[config.mk]
export PLATFORM = asap7
export DESIGN_NAME = cordic_serial
export DESIGN_NICKNAME = d
export VERILOG_FILES = /design/src/rtl/cordic_pkg.sv /design/src/rtl/cordic_stage_comb.sv /design/src/rtl/cordic_serial.sv
export SDC_FILE = /design/constraint.sdc
export NUM_CORES = 1
export LEC_CHECK = 0
export ABC_CLOCK_PERIOD_IN_PS = 1572
export BUFFER_PORTS_ARGS = -buffer_cell BUFx2_ASAP7_75t_R
export CORE_MARGIN = 2
export CORE_UTILIZATION = 65
export CORNER = WC
export CTS_BUF_LIST = BUFx8_ASAP7_75t_R
export CTS_CLUSTER_DIAMETER = 50
export DETAILED_ROUTE_END_ITERATION = 7
export PLACE_DENSITY = 0.86
export SLEW_MARGIN = 25
export SYNTH_ARGS = -nofsm -noshare
export SYNTH_HDL_FRONTEND = slang
export SYNTH_SLANG_ARGS = --single-unit
[constraint.sdc]
# times in ps, capacitances in fF
create_clock -name clk -period 1572 [get_ports clk]
set_clock_uncertainty 10 [all_clocks]
set_input_delay 78.6 -clock clk [delete_from_list [all_inputs] [get_ports clk]]
set_output_delay 78.6 -clock clk [all_outputs]
set_load 0.5 [all_outputs]
[src/rtl/cordic_pkg.sv]
// Shared constants and types for the serial CORDIC phase engine.
//   ATAN     : atan(2^-i) as a 32-bit binary angle (2^32 = 360 deg), i = 0..29
//   ANG_90   : +90 deg binary angle
//   ANG_M90  : -90 deg binary angle
//   state_e  : sequencer states LOAD -> ITER -> DONE
package cordic_pkg;

  typedef enum logic [1:0] {
    LOAD,
    ITER,
    DONE
  } state_e;

  localparam logic [31:0] ANG_90  = 32'h4000_0000;
  localparam logic [31:0] ANG_M90 = 32'hC000_0000;

  localparam int unsigned ATAN_N = 30;

  // round(atan(2^-i) * 2^32 / (2*pi))
  localparam logic [31:0] ATAN [ATAN_N] = '{
    32'h2000_0000, 32'h12E4_051E, 32'h09FB_385B, 32'h0511_11D4, 32'h028B_0D43,
    32'h0145_D7E1, 32'h00A2_F61E, 32'h0051_7C55, 32'h0028_BE53, 32'h0014_5F2F,
    32'h000A_2F98, 32'h0005_17CC, 32'h0002_8BE6, 32'h0001_45F3, 32'h0000_A2FA,
    32'h0000_517D, 32'h0000_28BE, 32'h0000_145F, 32'h0000_0A30, 32'h0000_0518,
    32'h0000_028C, 32'h0000_0146, 32'h0000_00A3, 32'h0000_0051, 32'h0000_0029,
    32'h0000_0014, 32'h0000_000A, 32'h0000_0005, 32'h0000_0003, 32'h0000_0001
  };

endpackage

[src/rtl/cordic_stage_comb.sv]
// One vectoring-mode CORDIC micro-rotation, purely combinational.
//   xi_i, yi_i : current vector (WIDTH+2 bits, signed)
//   z_i        : accumulated angle (binary angle, wraps)
//   i_i        : iteration index (shift amount / ATAN entry)
//   xi_o, yi_o, z_o : vector and angle after the rotation
// The rotation direction drives yi toward zero; z accumulates the angle removed.
module cordic_stage_comb
  import cordic_pkg::*;
#(
  parameter int unsigned WIDTH = 32
) (
  input  logic signed [WIDTH+1:0] xi_i,
  input  logic signed [WIDTH+1:0] yi_i,
  input  logic        [WIDTH-1:0] z_i,
  input  logic        [4:0]       i_i,
  output logic signed [WIDTH+1:0] xi_o,
  output logic signed [WIDTH+1:0] yi_o,
  output logic        [WIDTH-1:0] z_o
);

  logic signed [WIDTH+1:0] x_sh;
  logic signed [WIDTH+1:0] y_sh;
  logic        [31:0]      atan_full;
  logic        [WIDTH-1:0] atan_i;

  assign x_sh      = xi_i >>> i_i;
  assign y_sh      = yi_i >>> i_i;
  assign atan_full = ATAN[i_i];
  // Binary angles scale by truncation: keep the top WIDTH bits.
  assign atan_i    = atan_full[31 -: WIDTH];

  always_comb begin
    xi_o = xi_i;
    yi_o = yi_i;
    z_o  = z_i;
    if (!yi_i[WIDTH+1]) begin
      xi_o = xi_i + y_sh;
      yi_o = yi_i - x_sh;
      z_o  = z_i + atan_i;
    end else begin
      xi_o = xi_i - y_sh;
      yi_o = yi_i + x_sh;
      z_o  = z_i - atan_i;
    end
  end

endmodule

[src/rtl/cordic_serial.sv]
// Free-running iterative CORDIC (vectoring mode): phase = atan2(y, x) as a
// full-circle binary angle. One micro-rotation per clock, period ITERS+2.
//   clk         : clock, rising edge
//   rst_n       : asynchronous active-low reset
//   x, y        : signed input vector, sampled in LOAD only
//   phase       : binary angle, 2^WIDTH = 360 deg, held between updates
//   phase_valid : one-cycle pulse coincident with each phase update
module cordic_serial
  import cordic_pkg::*;
#(
  parameter int unsigned WIDTH = 32,
  parameter int unsigned ITERS = 24
) (
  input  logic             clk,
  input  logic             rst_n,
  input  logic [WIDTH-1:0] x,
  input  logic [WIDTH-1:0] y,
  output logic [WIDTH-1:0] phase,
  output logic             phase_valid
);

  localparam int unsigned XW       = WIDTH + 2;
  localparam logic [4:0]  IterLast = 5'(ITERS - 1);
  localparam logic [WIDTH-1:0] Ang90  = ANG_90[31 -: WIDTH];
  localparam logic [WIDTH-1:0] AngM90 = ANG_M90[31 -: WIDTH];

  state_e                 state_q, state_d;
  logic [4:0]             cnt_q, cnt_d;
  logic signed [XW-1:0]   xi_q, xi_d, yi_q, yi_d;
  logic [WIDTH-1:0]       z_q, z_d;
  logic                   zero_q, zero_d;
  logic [WIDTH-1:0]       phase_q, phase_d;
  logic                   valid_q, valid_d;

  logic signed [XW-1:0]   x_ext, y_ext;
  logic signed [XW-1:0]   xi_nx, yi_nx;
  logic [WIDTH-1:0]       z_nx;

  // Two guard bits make -(most negative input) exact and absorb CORDIC growth.
  assign x_ext = {{2{x[WIDTH-1]}}, x};
  assign y_ext = {{2{y[WIDTH-1]}}, y};

  cordic_stage_comb #(
    .WIDTH (WIDTH)
  ) u_stage (
    .xi_i (xi_q),
    .yi_i (yi_q),
    .z_i  (z_q),
    .i_i  (cnt_q),
    .xi_o (xi_nx),
    .yi_o (yi_nx),
    .z_o  (z_nx)
  );

  always_comb begin
    state_d = state_q;
    cnt_d   = cnt_q;
    xi_d    = xi_q;
    yi_d    = yi_q;
    z_d     = z_q;
    zero_d  = zero_q;
    phase_d = phase_q;
    valid_d = 1'b0;
    unique case (state_q)
      LOAD: begin
        // The zero vector has no angle; iterating it would drift z, so flag it.
        zero_d = (x == '0) && (y == '0);
        // Pre-rotate the left half-plane by +/-90 deg into x >= 0.
        if (!x[WIDTH-1]) begin
          xi_d = x_ext;
          yi_d = y_ext;
          z_d  = '0;
        end else if (!y[WIDTH-1]) begin
          xi_d = y_ext;
          yi_d = -x_ext;
          z_d  = Ang90;
        end else begin
          xi_d = -y_ext;
          yi_d = x_ext;
          z_d  = AngM90;
        end
        cnt_d   = '0;
        state_d = ITER;
      end
      ITER: begin
        xi_d = xi_nx;
        yi_d = yi_nx;
        z_d  = z_nx;
        if (cnt_q == IterLast) begin
          cnt_d   = '0;
          state_d = DONE;
        end else begin
          cnt_d = cnt_q + 5'd1;
        end
      end
      DONE: begin
        phase_d = zero_q ? '0 : z_q;
        valid_d = 1'b1;
        state_d = LOAD;
      end
      default: state_d = LOAD;
    endcase
  end

  always_ff @(posedge clk or negedge rst_n) begin
    if (!rst_n) begin
      state_q <= LOAD;
      cnt_q   <= '0;
      xi_q    <= '0;
      yi_q    <= '0;
      z_q     <= '0;
      zero_q  <= 1'b0;
      phase_q <= '0;
      valid_q <= 1'b0;
    end else begin
      state_q <= state_d;
      cnt_q   <= cnt_d;
      xi_q    <= xi_d;
      yi_q    <= yi_d;
      z_q     <= z_d;
      zero_q  <= zero_d;
      phase_q <= phase_d;
      valid_q <= valid_d;
    end
  end

  assign phase       = phase_q;
  assign phase_valid = valid_q;

endmodule

==> metrics.txt, run 1 <==
GR Util All Layers=between 15 and 20%; pin count of the biggest net entering global routing=107; Worst slew margin=23.86%; WS Path Type=reg2reg; Syn Area/Cell=0.1175 um2; Clock transition at path regs=32 ps; final global-route overflow total=0; leakage=4345 nW; setup TNS=0 ps; DRC=0; share of flip-flops with an asynchronous set or reset=100.0%; max incr delay on CP=~98 ps; status=completed; # resized after CTS=0; Setup violations, final=0; n_diodes=0; CTS tree=done; DRT Pass-1 Iters=6; RSZ-0062 raised after global routing=false; power per cell area=4549 nW/um2; total routed wirelength=around 11000 um; Power Total=1.823 mW; fraction of layout instances using a drive strength above 1=about two fifths; DIE AREA=just over 800 um2; critical path required time=1643 ps; Top delay family on crit path=simple AND/OR/NAND/NOR gates; Cell Area, Synth=388.1 um2; Final Cycle Share=90.50%; Num CTS Buffers=17; HP Class=in2async; most frequent cell after synthesis=AO21x1; min Tclk post-route=about 1400 ps; 1st-iter DRT viols=approximately 1400; leading area contributor after synthesis=DFFASRHQNx1; htree depth=4; Area growth, synth to finish=3.253%; Row Count=roughly 90; Clk Latency, worst-skew pair=113 ps; Vert. Die Dim=28.44 um; clock buffer depth=2; clk root buf=BUFx8; Final Non-Filler Cells=3563; CP Capture Type=flip-flop; placed insts=3516; DR vias/cell=~9.8; core area=about 600 um2; fmax=702.9 MHz; origin of the critical flop-to-flop path=cnt_q[1]; Port Buf Inserts=98; crit start category=flip-flop; DR WL/cell=between 3 and 4 um; vias in the first global route=29849; Ys Warns=1; nets=roughly 3400; critical register-to-register path endpoint=yi_q[18]; hpwl dp=~8700 um; die width=28.44 um; top-area cell type share of the netlist area=13.77%; critical-path maximum fanout=47; post-route setup slack=about 150 ps; FF+latch count, synth=141; sequential element share of the synthesized area=13.77%; reg2reg setup slack=149 ps; Post-synth top cells=277 x AO21x1, 224 x BUFx2, 224 x OR3x1, 220 x NAND2x1, 217 x OA211x2; Antenna Nets Post-Route=0; most area-consuming cells after synthesis=DFFASRHQNx1 14%, XNOR2x2 7.7%, OA211x2 6.5%, AO21x1 6.2%, OR3x1 5.0%; Critical Path AT=1494 ps; maximum VDD drop=between 0.0015 and 0.002 V; Worst Max-Slew Pin Slew=243.7 ps; slowest CP cell=DFFASRHQNx1; Ports=around 100; initial core utilization=between 60% and 70%; reg2reg path depth=25; Fin. Hold Viols=0; Netlist cell types=48; DR vias=34894; Sink Count=141; Final Max Tran Viols=0; post-place setup slack=around 180 ps; Placer Congestion=~0.7; maxcap violations=0; Post-Syn Instances=3302; WP buf/inv=4; Top FF cell, synth=DFFASRHQNx1; first-pass GRT wire length=16570 um
[timing repair]
action,in CTS,in global routing
endpoints found under the hold margin,33,10
setup buffers,0,0
hold buffers,1,2
[worst max path at each step]
stage	start	end	slack (ps)	depth (start not counted)
floorplan	yi_q[33]	yi_q[22]	274	24
global placement	cnt_q[1]	yi_q[30]	214	23
detailed placement	cnt_q[1]	yi_q[18]	182	23
CTS	cnt_q[1]	yi_q[18]	175	23
global route	cnt_q[1]	yi_q[18]	124	25
finish	cnt_q[1]	yi_q[18]	149	25
[cell families (layout without fill, tap and decap cells)]
logic type | after synthesis | after routing | synth area share [%]
AND/OR/NAND/NOR | 1199 | 1199 | 28.79
AO/OA/AOI/OAI | 1172 | 1172 | 36.71
buffers and inverters | 466 | 409 | 7.764
XOR/XNOR | 262 | 262 | 10.83
flip-flops | 141 | 141 | 13.77
adder cells (fa/ha/maj) | 61 | 61 | 2.119
other | 1 | 141 | 0.01127
[state kept, by name (all words and copies together) (netlist names)]
register / count
cnt_q: 5
z_q: 32
xi_q: 34
phase_valid: 1
zero_q: 1
yi_q: 34
state_q: 2
phase: 32
[layout make-up]
type	count	area, um2
clock buffer	17	2.974
clock inverter	15	3.281
fill	2948	184.5
inverter	207	9.273
multi-input combinational	2694	304.5
sequential	141	53.45
tap	178	5.190
tie	141	6.167
timing repair buffer	170	15.92
[worst min-delay path, stage by stage]
cell and delay [ps]:
BUFx2 19, BUFx2 23, BUFx2 24, BUFx6f 32
[stage by stage]
stage | hold slack (ps) | instance area (um2) | util (%)
floorplan | 40.35 | 394.3 | -
global placement | 73.63 | 389.8 | 66.60
detailed placement | 73.79 | 391.8 | 66.95
CTS | 5.996 | 398.1 | 68.03
global route | 16.23 | 400.8 | 68.48
finish | 20.85 | 400.8 | 68.48
[cell usage in the layout (no fill, tap or decap), types with 72 or more instances in the layout]
| master | n |
|---|---|
| XNOR2x2 | 187 |
| TIEHIx1 | 141 |
| OAI21x1 | 105 |
| OR2x2 | 140 |
| XOR2x2 | 74 |
| AO21x1 | 277 |
| AND3x1 | 137 |
| OA211x2 | 217 |
| BUFx2 | 126 |
| AOI21x1 | 72 |
| INVx1 | 197 |
| NOR2x1 | 97 |
| AND2x2 | 179 |
| DFFASRHQNx1 | 141 |
| OR3x1 | 224 |
| OA21x2 | 161 |
| NAND2x1 | 220 |
[layer usage]
layer | track usage [%] | up-vias | wire length [um]
M3 | 31.75 | 3830 | 5343
M2 | 33.03 | 18371 | 3100
M5 | 5.884 | 40 | 630
M7 | 0.6181 | - | 48
M6 | 0.2053 | 12 | 46
M1 | - | 12138 | -
M4 | 7.861 | 503 | 2132
[power by group]
| part | internal [mW] | switching [mW] |
|---|---|---|
| Clock | 0.0343 | 0.0424 |
| Combinational | 0.808 | 0.702 |
| Sequential | 0.162 | 0.0700 |
| Total | 1.00 | 0.815 |
Power figures use the tool's default switching activity.
==> run 2: changes to the inputs <==
--- a/config.mk
+++ b/config.mk
@@ -5,7 +5,7 @@
 export SDC_FILE = /design/constraint.sdc
 export NUM_CORES = 1
 export LEC_CHECK = 0
-export ABC_CLOCK_PERIOD_IN_PS = 1572
+export ABC_CLOCK_PERIOD_IN_PS = 1440
 export BUFFER_PORTS_ARGS = -buffer_cell BUFx2_ASAP7_75t_R
 export CORE_MARGIN = 2
 export CORE_UTILIZATION = 65
==> constraint.sdc (replaced) <==
# times in ps, capacitances in fF
create_clock -name clk -period 1440 [get_ports clk]
set_clock_uncertainty 10 [all_clocks]
set_input_delay 72 -clock clk [delete_from_list [all_inputs] [get_ports clk]]
set_output_delay 72 -clock clk [all_outputs]
set_load 0.5 [all_outputs]
==> metrics.txt, run 2 (synthesis gave the netlist of run 1 again) <==
Clk Latency, worst-skew pair=110 ps (-2 ps); power per cell area=4988 nW/um2 (+9.6%); commonest non-fill, non-tap cell in the layout=AO21x1; fill cell count=2920 (-0.95%); total routed wirelength=11290 um (-0.13%); CP dominant cell by count=OA211x2; Final Cycle Share=97.90% (+7.4 points); maxcap violations=0 (unchanged); Antenna Nets Post-Route=0 (unchanged); Fin. Hold Viols=0 (unchanged); fraction of layout instances using a drive strength above 1=39.44% (about the same); WS Path Type=reg2reg; leakage=4327 nW (-0.43%); Worst Max-Slew Pin Slew=340.2 ps (+96.50 ps); max incr delay on CP=89 ps (-8 ps); setup TNS=0 ps (unchanged); Clock transition at path regs=30 ps (-2 ps); Ports=99 (unchanged); Critical Path AT=1476 ps (-18 ps); Top delay family on crit path=compound AO/OA/AOI/OAI gates; die width=28.44 um (unchanged); DR vias=34865 (-0.083%); Port Buf Inserts=98 (unchanged); vias in the first global route=29642 (-0.69%); DRT Pass-1 Iters=6 (unchanged); WP buf/inv=2 (-2); HP Class=in2async; slowest CP cell=DFFASRHQNx1; Row Count=89 (unchanged); Sink Count=141 (unchanged); DR vias/cell=9.780 (-0.14%); violated checks=max-slew violations; placed insts=3522 (+0.17%); clk root buf=BUFx8; min Tclk post-route=1410 ps (-12.80 ps); GR Util All Layers=16.09% (-0.033 points); Placer Congestion=0.7119 (+3.1%); n_diodes=0 (unchanged); pin count of the biggest net entering global routing=97 (-9.3%); Num CTS Buffers=17 (unchanged); status=finished, violations left; fmax=709.3 MHz (+0.91%); FF/Latch Area=53.45 um2 (unchanged); initial core utilization=66.32% (unchanged); clock buffer depth=2 (unchanged); maximum VDD drop=0.002079 V (+13%); crit start category=flip-flop; hpwl dp=8659 um (-0.25%); Final Non-Filler Cells=3565 (+0.056%); DRC=0 (unchanged); CP Capture Type=flip-flop; DIE AREA=808.6 um2 (unchanged); Final Max Tran Viols=19 (+19); Vert. Die Dim=28.44 um (unchanged); final global-route overflow total=0 (unchanged); CTS tree=done; core area=585.2 um2 (unchanged); 1st-iter DRT viols=1132 (-19%); most frequent cells in the layout=277 x AO21x1, 224 x OR3x1, 220 x NAND2x1; area occupied by multi-input gates=304.5 um2 (unchanged); first-pass GRT wire length=16540 um (-0.20%); critical path required time=1506 ps (-137 ps); Setup violations, final=0 (unchanged); Area growth, synth to finish=3.009%; htree depth=4 (unchanged); biggest regs=xi_q (34), yi_q (34); postcts setup bufs=0 (unchanged); Worst slew margin=-6.300% (-30 points); crit path cell chain=BUFx6f > BUFx6f > NAND2x1 > OA211x2 > OR3x1 > OA211x2 > OR3x1 > AND2x2 > XNOR2x2 > FAx1 > OA211x2 > AOI21x1 > AND3x1 > AOI221x1 > OR5x1 > OAI21x1 > NAND3x1 > AO21x1 > AO21x1 > OA21x2 > XOR2x2 > AO221x1; crit path from=cnt_q[1]; nets=3443 (+0.058%); RSZ-0062 raised after global routing=false; origin of the critical flop-to-flop path=cnt_q[1]; critical-path maximum fanout=96 (+100%); DR WL/cell=3.166 um (-0.19%)
-- run 2: cell type report --
type	instances	area share (%)
Clock buffer	18	0.7877
Clock inverter	14	0.5907
Inverter	207	2.319
Multi-Input combinational cell	2694	76.16
Sequential cell	141	13.37
Tap cell	178	1.298
Tie cell	141	1.543
Timing Repair Buffer	172	3.931
-- run 2: power breakdown --
part / leakage (nW) / internal (mW) / switching (mW)
clock: 85.8 / 0.0384 / 0.0448
combinational: 3890 / 0.884 / 0.771
sequential: 348 / 0.177 / 0.0751
-- run 2: path summary, 6_finish.rpt --
kind                              to  slack [ps]  depth (start not counted)
min in group clk              zero_q          29                          3
min                        phase[18]           3                          3
max in group asynchronous   yi_q[11]        1150                          5
max reg2reg                 xi_q[24]          30                         22
max                         xi_q[24]          30                         22
min reg2reg                phase[11]          73                          1
-- run 2: timing repair --
item	CTS	global route
hold endpoints to repair	61	0
hold buffers	3	0
endpoints found under the setup margin	0	4
gates resized for setup	0	2
-- run 2: per-layer routing --
metal | part of all wire, % | track usage, % | wire length [um]
M7 | 0.12 | 0.1736 | 13
M6 | 0.35 | 0.1140 | 39
M5 | 5.2 | 5.351 | 592
M4 | 19 | 7.813 | 2191
M3 | 48 | 32.28 | 5366
M2 | 27 | 33.07 | 3083
-- run 2: metrics by stage --
step / setup WS [ps] / instance area [um2] / total power, mW / util [%] / hold slack (ps)
2_1_floorplan: 142.2 / 394.3 / 1.705 / - / 33.75
3_3_place_gp: 93.29 / 390.7 / 1.839 / 66.77 / 73.75
3_5_place_dp: 68.07 / 392.4 / 1.870 / 67.05 / 73.56
4_1_cts: 61.42 / 398.1 / 1.961 / 68.03 / 3.185
5_1_grt: 12.57 / 399.8 / 2.049 / 68.32 / 1.019
6_report: 30.22 / 399.8 / 1.994 / 68.32 / 3.320
-- run 2: worst reg2reg max path: stages (launching register included) --
cell and delay (ps):
DFFASRHQNx1 89, BUFx6f 64, BUFx6f 87, NAND2x1 118, OA211x2 74, OR3x1 54, OA211x2 67, OR3x1 70
AND2x2 51, XNOR2x2 49, FAx1 65, OA211x2 77, AOI21x1 21, AND3x1 54, AOI221x1 34, OR5x1 77
OAI21x1 29, NAND3x1 34, AO21x1 48, AO21x1 65, OA21x2 55, XOR2x2 49, AO221x1 35
